[src/rtl/iob_cache_axi_arbiter.sv]
// Round-robin AXI4 arbiter, N cache masters onto one port; one outstanding read and write, grant 1 cycle after request.
// Data paths zero latency, backpressure passed straight through; IOB_CACHE_ARB_FIXED_PRIO_EN selects fixed priority.
module iob_cache_axi_arbiter #(
   parameter int N_MASTERS  = 2,
   parameter int AXI_ID_W   = 1,
   parameter int AXI_ADDR_W = 24,
   parameter int AXI_DATA_W = 32,
   parameter int AXI_LEN_W  = 8,
   parameter int GW   = $clog2(N_MASTERS),
   parameter int AW_W = AXI_ID_W + AXI_ADDR_W + AXI_LEN_W + 17,
   parameter int R_W  = AXI_ID_W + AXI_DATA_W + 3,
   parameter int W_W  = AXI_DATA_W + AXI_DATA_W / 8 + 1,
   parameter int B_W  = AXI_ID_W + 2
) (
   input  logic                      clk_i,
   input  logic                      rst_i,
   input  logic [N_MASTERS*AW_W-1:0] s_ar_i,
   input  logic [N_MASTERS-1:0]      s_arvalid_i,
   output logic [N_MASTERS-1:0]      s_arready_o,
   output logic [R_W-1:0]            s_r_o,
   output logic [N_MASTERS-1:0]      s_rvalid_o,
   input  logic [N_MASTERS-1:0]      s_rready_i,
   input  logic [N_MASTERS*AW_W-1:0] s_aw_i,
   input  logic [N_MASTERS-1:0]      s_awvalid_i,
   output logic [N_MASTERS-1:0]      s_awready_o,
   input  logic [N_MASTERS*W_W-1:0]  s_w_i,
   input  logic [N_MASTERS-1:0]      s_wvalid_i,
   output logic [N_MASTERS-1:0]      s_wready_o,
   output logic [B_W-1:0]            s_b_o,
   output logic [N_MASTERS-1:0]      s_bvalid_o,
   input  logic [N_MASTERS-1:0]      s_bready_i,
   output logic [AW_W-1:0]           m_ar_o,
   output logic                      m_arvalid_o,
   input  logic                      m_arready_i,
   input  logic [R_W-1:0]            m_r_i,
   input  logic                      m_rvalid_i,
   output logic                      m_rready_o,
   output logic [AW_W-1:0]           m_aw_o,
   output logic                      m_awvalid_o,
   input  logic                      m_awready_i,
   output logic [W_W-1:0]            m_w_o,
   output logic                      m_wvalid_o,
   input  logic                      m_wready_i,
   input  logic [B_W-1:0]            m_b_i,
   input  logic                      m_bvalid_i,
   output logic                      m_bready_o
);

   typedef enum logic [1:0] {R_IDLE, R_ADDR, R_DATA} r_state_t;
   typedef enum logic [1:0] {W_IDLE, W_ADDR, W_DATA, W_RESP} w_state_t;

   r_state_t       r_state;
   w_state_t       w_state;
   logic [GW-1:0]  rg;
   logic [GW-1:0]  wg;
   logic [GW-1:0]  r_pick;
   logic [GW-1:0]  w_pick;

   logic [AW_W-1:0] ar_arr [N_MASTERS];
   logic [AW_W-1:0] aw_arr [N_MASTERS];
   logic [W_W-1:0]  w_arr  [N_MASTERS];

   for (genvar k = 0; k < N_MASTERS; k++) begin : g_unpack
      assign ar_arr[k] = s_ar_i[k*AW_W +: AW_W];
      assign aw_arr[k] = s_aw_i[k*AW_W +: AW_W];
      assign w_arr[k]  = s_w_i[k*W_W +: W_W];
   end

`ifdef IOB_CACHE_ARB_FIXED_PRIO_EN
   function automatic logic [GW-1:0] pick(input logic [N_MASTERS-1:0] req);
      logic [GW-1:0] g;
      g = '0;
      for (int i = N_MASTERS - 1; i >= 0; i--) begin
         if (req[i]) g = GW'(i);
      end
      return g;
   endfunction

   assign r_pick = pick(s_arvalid_i);
   assign w_pick = pick(s_awvalid_i);
`else
   logic [GW-1:0] r_last;
   logic [GW-1:0] w_last;

   // Search starts one past the last winner so every requester gets a turn.
   function automatic logic [GW-1:0] pick(input logic [N_MASTERS-1:0] req,
                                          input logic [GW-1:0]        last);
      logic [GW-1:0] g;
      logic          found;
      int            idx;
      g     = '0;
      found = 1'b0;
      for (int i = 1; i <= N_MASTERS; i++) begin
         idx = (int'(last) + i) % N_MASTERS;
         if (!found && req[idx]) begin
            g     = GW'(idx);
            found = 1'b1;
         end
      end
      return g;
   endfunction

   assign r_pick = pick(s_arvalid_i, r_last);
   assign w_pick = pick(s_awvalid_i, w_last);
`endif

   logic ar_hs, r_done, aw_hs, w_done, b_hs;

   assign ar_hs  = m_arvalid_o & m_arready_i;
   assign r_done = m_rvalid_i & m_rready_o & m_r_i[0];
   assign aw_hs  = m_awvalid_o & m_awready_i;
   assign w_done = m_wvalid_o & m_wready_i & m_w_o[0];
   assign b_hs   = m_bvalid_i & m_bready_o;

   assign s_r_o = m_r_i;
   assign s_b_o = m_b_i;

   always_ff @(posedge clk_i or posedge rst_i) begin
      if (rst_i) begin
         r_state <= R_IDLE;
         rg      <= '0;
`ifndef IOB_CACHE_ARB_FIXED_PRIO_EN
         r_last  <= GW'(N_MASTERS - 1);
`endif
      end else begin
         case (r_state)
            R_IDLE: begin
               if (|s_arvalid_i) begin
                  rg      <= r_pick;
`ifndef IOB_CACHE_ARB_FIXED_PRIO_EN
                  r_last  <= r_pick;
`endif
                  r_state <= R_ADDR;
               end
            end
            R_ADDR:  if (ar_hs)  r_state <= R_DATA;
            R_DATA:  if (r_done) r_state <= R_IDLE;
            default: r_state <= R_IDLE;
         endcase
      end
   end

   always_ff @(posedge clk_i or posedge rst_i) begin
      if (rst_i) begin
         w_state <= W_IDLE;
         wg      <= '0;
`ifndef IOB_CACHE_ARB_FIXED_PRIO_EN
         w_last  <= GW'(N_MASTERS - 1);
`endif
      end else begin
         case (w_state)
            W_IDLE: begin
               if (|s_awvalid_i) begin
                  wg      <= w_pick;
`ifndef IOB_CACHE_ARB_FIXED_PRIO_EN
                  w_last  <= w_pick;
`endif
                  w_state <= W_ADDR;
               end
            end
            W_ADDR:  if (aw_hs)  w_state <= W_DATA;
            W_DATA:  if (w_done) w_state <= W_RESP;
            W_RESP:  if (b_hs)   w_state <= W_IDLE;
            default: w_state <= W_IDLE;
         endcase
      end
   end

   always_comb begin
      m_ar_o      = ar_arr[rg];
      m_arvalid_o = 1'b0;
      s_arready_o = '0;
      s_rvalid_o  = '0;
      m_rready_o  = 1'b0;
      case (r_state)
         R_ADDR: begin
            m_arvalid_o     = s_arvalid_i[rg];
            s_arready_o[rg] = m_arready_i;
         end
         R_DATA: begin
            s_rvalid_o[rg] = m_rvalid_i;
            m_rready_o     = s_rready_i[rg];
         end
         default: ;
      endcase
   end

   // W is only exposed in W_DATA, i.e. strictly after the AW handshake.
   always_comb begin
      m_aw_o      = aw_arr[wg];
      m_w_o       = w_arr[wg];
      m_awvalid_o = 1'b0;
      s_awready_o = '0;
      m_wvalid_o  = 1'b0;
      s_wready_o  = '0;
      s_bvalid_o  = '0;
      m_bready_o  = 1'b0;
      case (w_state)
         W_ADDR: begin
            m_awvalid_o     = s_awvalid_i[wg];
            s_awready_o[wg] = m_awready_i;
         end
         W_DATA: begin
            m_wvalid_o     = s_wvalid_i[wg];
            s_wready_o[wg] = m_wready_i;
         end
         W_RESP: begin
            s_bvalid_o[wg] = m_bvalid_i;
            m_bready_o     = s_bready_i[wg];
         end
         default: ;
      endcase
   end

endmodule

[config.mk]
export PLATFORM = ihp-sg13g2
export DESIGN_NAME = iob_cache_axi_arbiter
export DESIGN_NICKNAME = d
export VERILOG_FILES = /design/src/rtl/iob_cache_axi_arbiter.sv
export SDC_FILE = /design/constraint.sdc
export NUM_CORES = 1
export LEC_CHECK = 0
export BUFFER_PORTS_ARGS = -buffer_cell sg13g2_buf_2
export CAP_MARGIN = 20
export CORE_AREA = 20 20 157 160
export DETAILED_ROUTE_END_ITERATION = 6
export DIE_AREA = 0 0 177 180
export PLACE_DENSITY = 0.67
export SLEW_MARGIN = 20
export SYNTH_ARGS = -nofsm -noshare
export SYNTH_HDL_FRONTEND = slang
export SYNTH_SLANG_ARGS = --single-unit
[constraint.sdc]
create_clock -name clk_i -period 1.1 [get_ports clk_i]
set_clock_uncertainty 0.15 [all_clocks]
set_input_delay 0 -clock clk_i [delete_from_list [all_inputs] [get_ports clk_i]]
set_output_delay 0 -clock clk_i [all_outputs]
set_load 0.02 [all_outputs]
==> reports/results.ini, run 1 <==
[floorplanning]
die_h_microns = 180
pin_count = 521
die_x_microns = 177
num_tap_cells = 0
die_area_sq_mm = 0.0319
core_area_sq_mm = 0.0186
rows = 36
start_util = 0.219

[yosys]
synth_cells = 264
ys_warn_count = 1
synth_nets = 594
ys_types = 23
synth_compound_area_frac = 0.0209
syn_area_per_cell_sq_um = 15.5
yosys.area_share.simple = 0.0907
syn_area_sq_mm = 0.00408
synthMuxAreaShare = 0.642
ys_seq_area_frac = 0.0960
ys_seq_elements = 8
synth_comb_area_leader = multiplexers
synth-xor-area-share = 0

[critical_path]
cp.arrival_ns = 0.96
rr_endpoint = w_state[0]$_DFFE_PP0P_
cp_max_fo = 8
rrSetupSlack_ns = 0.03
start_kind = flip-flop
worstRegToRegCells = 4
worstReg2RegStart = wg$_DFFE_PP0P_
critical_path_class = reg -> out
crit_required_ns = 0.95
endpoint_kind = primary output

[power_and_ir_drop]
p_leak_nw = 683
peakVddDrop_mv = 6.96
power_density_mw_per_mm2 = 846

[routing]
wirelength_microns = 32200
avgRoutedWirePerCell_microns = 43.4
via_count = 3899
viasPerCell = 5.25
drt_iter0_markers = 281
drc_errors = 0
drt_first_pass_iters = 4
detail-route-antenna-nets = 0

[placed_design]
postPlaceCellArea_sq_mm = 0.00792
routabilityCongestion = 0.731
dp_hpwl_microns = 25000
place_inst = 683
portBuffers = 444

[sta]
whs_ns = 0.0299
fmax_ghz = 0.904
finalMaxSlewViolations = 0
tightest_slew_ns = 0.229
drv_fanout = 0
rsz0062_at_grt = true
slew_headroom = 0.909
hold_viol = 0
worst_slack_ns = -0.00680
setup_viol = 1
fin_crit_ns = 1.11
post-route-period-util = 1.01

[global_route]
grt_max_degree = 9
track_usage = 0.120
grt_pass1_wl_microns = 39900
top_usage_layer = Metal2
metal4_usage = 0.00934
gr-usage-metal2 = 0.257
grt_pass1_vias = 4071
metal3_usage = 0.218
antenna_found_initial = 0
overflow = 0

[cts]
numCtsBuffers = 3
clk_pin_slew_worst_paths_ns = 0.03
cts.sinks = 8
insertion_delay_ns = 0.16
cts_buffer_depth = 2
tritoncts = built
cts-root-buf = buf_4
h-tree-depth = 1

[cells_and_area]
final_cells = 742
drive_above_1_share = 0.648
area_growth_pct = 128
diodes = 0
fillerInstances = 1084
final_nets = 1074
design_area_sq_mm = 0.00929

[flow_run]
max-cap-violations = 0

[worst_hold_path]
hold_depth = 4
whs_endpoint = r_state[1]$_DFFE_PP0P_
hp-class = in -> reg
hold_path.startpoint = m_rvalid_i

[run_status]
violations = setup timing
outcome = finished with violations

==> how the worst max path moves through the flow <==
stage                   start                     end  cells after the start
6_report       wg$_DFFE_PP0P_              m_aw_o[28]                      5
3_5_place_dp   wg$_DFFE_PP0P_  w_state[1]$_DFFE_PP0P_                      4
3_3_place_gp   wg$_DFFE_PP0P_  w_state[1]$_DFFE_PP0P_                      4
5_1_grt        wg$_DFFE_PP0P_              m_aw_o[28]                      5
4_1_cts        rg$_DFFE_PP0P_              m_ar_o[31]                      4
2_1_floorplan  wg$_DFFE_PP0P_  w_state[0]$_DFFE_PP0P_                      4
==> cell usage after synthesis <==
cell type,n,area (sq um)
buf_4,8,116
buf_1,39,283
inv_1,4,21.8
a21o_1,1,12.7
nand3b_1,1,12.7
nand3_1,2,18.1
nor2b_1,4,36.3
buf_8,4,94.3
nor2_1,10,72.6
nor3_1,4,36.3
mux2_1,141,2560
mux2_2,3,59.9
a22oi_1,2,21.7
a21oi_1,4,36.3
a221oi_1,1,14.5
nand2_1,7,50.8
and2_1,8,72.6
and3_1,4,50.8
dfrbpq_1,8,392
or2_1,1,9.07
buf_2,6,54.4
buf_16,1,45.4
nand4_1,1,10.9
==> routing by layer <==
metal	routed length [microns]	share of wire
Metal5	50	0.0016
Metal4	1760	0.055
Metal2	14100	0.44
Metal3	16300	0.51
==> placed cells by master (no fill, tap or decap), drive strengths merged <==
| cell | n |
|---|---|
| nand3b | 1 |
| a22oi | 2 |
| dlygate4sd3 | 48 |
| a221oi | 1 |
| dfrbpq | 8 |
| nor3 | 4 |
| and3 | 4 |
| buf | 488 |
| inv | 4 |
| nor2b | 4 |
| mux2 | 144 |
| a21o | 1 |
| nand2 | 7 |
| nand3 | 2 |
| nand4 | 1 |
| a21oi | 4 |
| nor2 | 10 |
| or2 | 1 |
| and2 | 8 |
==> power breakdown <==
group | total [mW] | internal [mW] | switching, mW
logic | 6.99 | 3.92 | 3.07
clock network | 0.164 | 0.0996 | 0.0639
registers | 0.706 | 0.592 | 0.114
==> cell type report <==
cell class / instances / area [sq um] / area share
Multi-Input combinational cell: 194 / 3080 / 0.332
Sequential cell: 8 / 396 / 0.0426
Inverter: 4 / 21.8 / 0.00234
Clock buffer: 3 / 43.5 / 0.00469
Timing Repair Buffer: 533 / 5740 / 0.618
==> kinds of logic after synthesis <==
family	after synthesis
multiplexers	144
buffers and inverters	62
AND/OR/NAND/NOR	42
AO/OA/AOI/OAI	8
flip-flops	8
==> per-stage QoR <==
step           setup TNS [ns]  setup slack (ns)  utilization  power (mW)
2_1_floorplan               0             0.141            -        4.55
3_3_place_gp                0            0.0627        0.425        6.60
3_5_place_dp                0            0.0454        0.425        6.62
4_1_cts                     0           0.00133        0.476        7.14
5_1_grt                -0.758           -0.0483        0.499        8.19
6_report             -0.00680          -0.00680        0.499        7.86
==> critical path, stage by stage, from the launching register on <==
cell and delay (ns):
dfrbpq_2 0.22, buf_8 0.11, buf_8 0.10, buf_8 0.09, mux2_1 0.19, buf_8 0.09
==> registers in the layout, indices dropped and copies added (netlist names) <==
| register | cells |
|---|---|
| r_state | 2 |
| w_state | 2 |
| r_last | 1 |
| rg | 1 |
| w_last | 1 |
| wg | 1 |
==> timing repair <==
item	4_1_cts	5_1_grt
gates resized for setup	18	28
hold buffers	48	0
setup buffers	2	6
gates cloned	0	0
endpoints found under the hold margin	46	0
setup endpoints to repair	130	78
(Power assumes the default switching activity.)
==> run 2, diff against run 1 <==
- SKIP_LAST_GASP: not set -> 1
==> reports/results.ini, run 2 (synthesized netlist as in run 1, its figures left out) <==
[power_and_ir_drop]
p_seq_frac = 0.091
peakVddDrop_mv = 6.95
switching_share = 0.415
combinationalPowerShare = 0.888
clock_power_share = 0.021
p_switching_mw = 3.23
p_int_mw = 4.56
power_density_mw_per_mm2 = 842
p_leak_nw = 684

[cts]
cts_buffer_depth = 2
insertion_delay_ns = 0.16
cts-root-buf = buf_4
cts.sinks = 8
clk_pin_slew_worst_paths_ns = 0.03
h-tree-depth = 1
numCtsBuffers = 3
tritoncts = built

[cells_and_area]
fin_util = 0.496
drive_above_1_share = 0.647
seqCellArea_sq_um = 396
final_nets = 1074
area_growth_pct = 127
mostFrequentLayoutCell = buf_2
final_cell_mix = 440 x buf_2, 140 x mux2_1, 48 x dlygate4sd3_1
multi_input_area_sq_mm = 0.00308
diodes = 0
fillerInstances = 1090
design_area_sq_mm = 0.00924
reg_top3 = r_state (2), w_state (2)

[routing]
drt_iter0_markers = 284
wl_metal2_microns = 14200
wl_metal3_microns = 16200
viasPerCell = 5.20
wirelength_microns = 31700
drt_first_pass_iters = 4
avgRoutedWirePerCell_microns = 42.7
drc_errors = 0
via_count = 3856
detail-route-antenna-nets = 0
route.metal4.wl_microns = 1330

[sta]
worst_slack_ns = -0.00583
drv_fanout = 0
finalMaxSlewViolations = 0
fin_crit_ns = 1.11
hold_viol = 0
rsz0062_at_grt = true
setup_viol = 3
fmax_ghz = 0.904
tightest_slew_ns = 0.230
whs_ns = 0.0299
post-route-period-util = 1.01
slew_headroom = 0.908

[floorplanning]
num_tap_cells = 0
start_util = 0.219
die_h_microns = 180
die_area_sq_mm = 0.0319
rows = 36
die_x_microns = 177
core_area_sq_mm = 0.0186
pin_count = 521

[global_route]
grt_max_degree = 9
overflow = 0
grt_pass1_wl_microns = 39900
track_usage = 0.120
grt_pass1_vias = 4071
antenna_found_initial = 0

[placed_design]
routabilityCongestion = 0.731
postPlaceCellArea_sq_mm = 0.00792
portBuffers = 444
dp_slack_ns = 0.0454
dp_hpwl_microns = 25000

[worst_hold_path]
hold_path.startpoint = m_rvalid_i
hold_depth = 4
whs_endpoint = r_state[1]$_DFFE_PP0P_
hp-class = in -> reg

[flow_run]
max-cap-violations = 0

[critical_path]
crit_required_ns = 0.95
critical_path_class = reg -> out
rr_endpoint = w_state[0]$_DFFE_PP0P_
cp.arrival_ns = 0.96
worstReg2RegStart = wg$_DFFE_PP0P_
start_kind = flip-flop
cp_max_fo = 8
rrSetupSlack_ns = 0.03
worstRegToRegCells = 4
endpoint_kind = primary output

[run_status]
violations = setup timing
outcome = finished with violations

-- run 2: changes by cell type in the layout (fill, tap and decap cells not counted) --
cell	previous run	this run
buf_8	21	18
buf_2	438	440
buf_1	14	15
-- run 2: power groups by stage --
stage | Clock, mW | Sequential, mW | Combinational (mW)
3_3_place_gp | 0 | 0.713 | 5.89
5_1_grt | 0.181 | 0.731 | 7.20
6_report | 0.164 | 0.706 | 6.91
2_1_floorplan | 0 | 0.639 | 3.91
3_5_place_dp | 0 | 0.717 | 5.90
4_1_cts | 0.170 | 0.709 | 6.26
-- run 2: timing repair --
action	4_1_cts	5_1_grt
pin swaps	0	0
resized for setup	17	25
endpoints found under the hold margin	46	0
endpoints found under the setup margin	130	85
hold buffers	48	0
setup buffers	2	6
gates cloned	0	0
-- run 2: metrics by stage --
stage	TNS, ns	total power, mW	instances
after floorplan	0	4.55	264
after global placement	0	6.60	683
after detailed placement	0	6.62	683
after CTS	-0.0107	7.14	736
after global routing	-0.775	8.11	742
final	-0.0161	7.78	742
-- run 2: worst max-delay path, cell delays in order (launching register included) --
cell	delay [ns]
dfrbpq_2	0.21
buf_8	0.11
buf_16	0.09
buf_1	0.10
mux2_1	0.17
buf_2	0.10
-- run 2: worst max-delay path by stage --
stage,from,depth (start not counted),to,slack [ns]
finish,wg$_DFFE_PP0P_,5,m_aw_o[35],-0.006
global route,wg$_DFFE_PP0P_,5,m_aw_o[30],-0.05
global placement,wg$_DFFE_PP0P_,4,w_state[1]$_DFFE_PP0P_,0.06
CTS,wg$_DFFE_PP0P_,4,m_w_o[20],-0.006
detailed placement,wg$_DFFE_PP0P_,4,w_state[1]$_DFFE_PP0P_,0.05
floorplan,wg$_DFFE_PP0P_,4,w_state[0]$_DFFE_PP0P_,0.14
-- run 2: metal layers --
metal   vias to the layer above  global-route usage  share of wire
Metal2                     1852               0.257           0.45
Metal4                        4             0.00934          0.042
Metal5                        -            0.000666         0.0016
Metal1                     1868                   -              -
Metal3                      132               0.218           0.51
-- run 2: final cells by class --
| type | count | share of cell area |
|---|---|---|
| timing repair buffer | 533 | 0.617 |
| multi-input combinational | 194 | 0.334 |
| sequential | 8 | 0.0428 |
| clock buffer | 3 | 0.00471 |
| inverter | 4 | 0.00236 |
==> run 3, diff against run 2 <==
- CTS_BUF_LIST: not set -> sg13g2_buf_8
- GPL_TIMING_DRIVEN: not set -> 0
- SLEW_MARGIN: 20 -> not set
==> reports/results.ini, run 3 (synthesized netlist as in run 1, its figures left out) <==
[sta]
slew_headroom = 0.909
finalMaxSlewViolations = 0
tightest_slew_ns = 0.229
fin_crit_ns = 1.10
drv_fanout = 0
setup_viol = 0
hold_viol = 1
whs_ns = -0.00184
post-route-period-util = 0.996
fmax_ghz = 0.913
rsz0062_at_grt = true

[routing]
drc_errors = 0
drt_iter0_markers = 185
wirelength_microns = 32000
detail-route-antenna-nets = 0
via_count = 4135
drt_first_pass_iters = 4
viasPerCell = 5.08
avgRoutedWirePerCell_microns = 39.3

[critical_path]
rrSetupSlack_ns = 0.04
cpMaxStageDelayCell = dfrbpq_2
crit_chain = buf_16 -> buf_16 -> buf_16 -> buf_16 -> mux2_1 -> buf_8
path_common_cell = buf_16
endpoint_kind = primary output
crit_required_ns = 0.95
start_kind = flip-flop
cp_max_fo = 8
max_stage_delay_ns = 0.21
worstReg2RegStart = wg$_DFFE_PP0P_
critical_path_class = reg -> out
path_buf_inv = 5
worstRegToRegCells = 5
path_delay_family = buffers and inverters
rr_endpoint = w_state[0]$_DFFE_PP0P_
cp.arrival_ns = 0.95

[cts]
cts_buffer_depth = 2
h-tree-depth = 1
numCtsBuffers = 3
clk_pin_slew_worst_paths_ns = 0.02
tritoncts = built
cts-root-buf = buf_8
cts.sinks = 8
insertion_delay_ns = 0.12

[worst_hold_path]
hold_depth = 2
hold_path.startpoint = m_r_i[1]
hp-class = in -> out
whs_endpoint = s_r_o[1]

[cells_and_area]
fillerInstances = 1001
area_growth_pct = 155
reg_top3 = r_state (2), w_state (2)
final_cell_mix = 460 x buf_2, 140 x mux2_1, 42 x buf_1
multi_input_area_sq_mm = 0.00309
drive_above_1_share = 0.656
mostFrequentLayoutCell = buf_2
diodes = 0
seqCellArea_sq_um = 396
final_nets = 1146
final_cells = 814

[placed_design]
routabilityCongestion = 0.757
place_inst = 764
dp_hpwl_microns = 27300
portBuffers = 482

[global_route]
overflow = 0
grt_max_degree = 9
grt_pass1_wl_microns = 41400
track_usage = 0.125
antenna_found_initial = 0
grt_pass1_vias = 4265

[run_status]
violations = hold timing
outcome = finished with violations

[floorplanning]
rows = 36
start_util = 0.219
num_tap_cells = 0
die_x_microns = 177
pin_count = 521
core_area_sq_mm = 0.0186
die_h_microns = 180
die_area_sq_mm = 0.0319

[flow_run]
max-cap-violations = 0

[power_and_ir_drop]
p_leak_nw = 641
power_density_mw_per_mm2 = 867
peakVddDrop_mv = 13.9

==> run 3: cell types whose count changed in the layout (fill, tap and decap cells not counted) <==
| cell | before | now |
|---|---|---|
| buf_1 | 15 | 42 |
| buf_16 | 7 | 17 |
| buf_2 | 440 | 460 |
| buf_4 | 8 | 15 |
| buf_8 | 18 | 34 |
| dlygate4sd3_1 | 48 | 40 |
| nor2b_1 | 4 | 3 |
| nor2b_2 | 0 | 1 |
==> run 3: worst reg2reg max path, delay by kind of cell (launching register included) <==
| kind | cells | stage delay, ns |
|---|---|---|
| mux | 1 | 0.19 |
| flops | 1 | 0.21 |
| buf+inv | 3 | 0.24 |
| compound gates | 1 | 0.12 |
==> run 3: final cells by class <==
| class | instances | area share |
|---|---|---|
| timing repair buffer | 548 | 0.577 |
| multi-input combinational | 194 | 0.296 |
| buffer | 57 | 0.0801 |
| sequential | 8 | 0.0379 |
| clock buffer | 3 | 0.00679 |
| inverter | 4 | 0.00209 |
==> run 3: metal layers <==
layer | wire length, microns | global-route usage
Metal2 | 14300 | 0.275
Metal3 | 16400 | 0.222
Metal4 | 1270 | 0.00711
Metal5 | 0 | 0
==> run 3: worst max path at each step <==
stage,endpoint,depth (start not counted),from
after floorplan,w_state[0]$_DFFE_PP0P_,4,wg$_DFFE_PP0P_
after global placement,w_state[0]$_DFFE_PP0P_,4,wg$_DFFE_PP0P_
after detailed placement,m_w_o[6],7,wg$_DFFE_PP0P_
after CTS,m_ar_o[37],6,rg$_DFFE_PP0P_
after global routing,m_aw_o[2],6,wg$_DFFE_PP0P_
final,m_w_o[6],6,wg$_DFFE_PP0P_
==> run 3: power breakdown <==
part | switching [mW] | internal, mW
clock | 0.0786 | 0.200
sequential | 0.0707 | 0.593
combinational | 3.26 | 4.85
total | 3.40 | 5.64
==> run 3: what timing repair did <==
| action | CTS | global route |
|---|---|---|
| hold endpoints to repair | 39 | 0 |
| setup endpoints to repair | 138 | 103 |
| gates resized for setup | 98 | 15 |
| hold buffers | 40 | 0 |
| setup buffers | 7 | 1 |
| pin swaps | 3 | 3 |
==> run 3: stage by stage <==
stage          utilization  worst slack, ns  total power [mW]  area, sq um  TNS [ns]
2_1_floorplan            -            0.141              4.55         4080         0
3_3_place_gp         0.454            0.107              6.64         8450         0
3_5_place_dp         0.461           -0.299              6.79         8580    -18.95
4_1_cts              0.554          -0.0358              8.86        10300    -0.875
5_1_grt              0.560          -0.0339              9.41        10400    -0.376
6_report             0.560          0.00473              9.04        10400         0
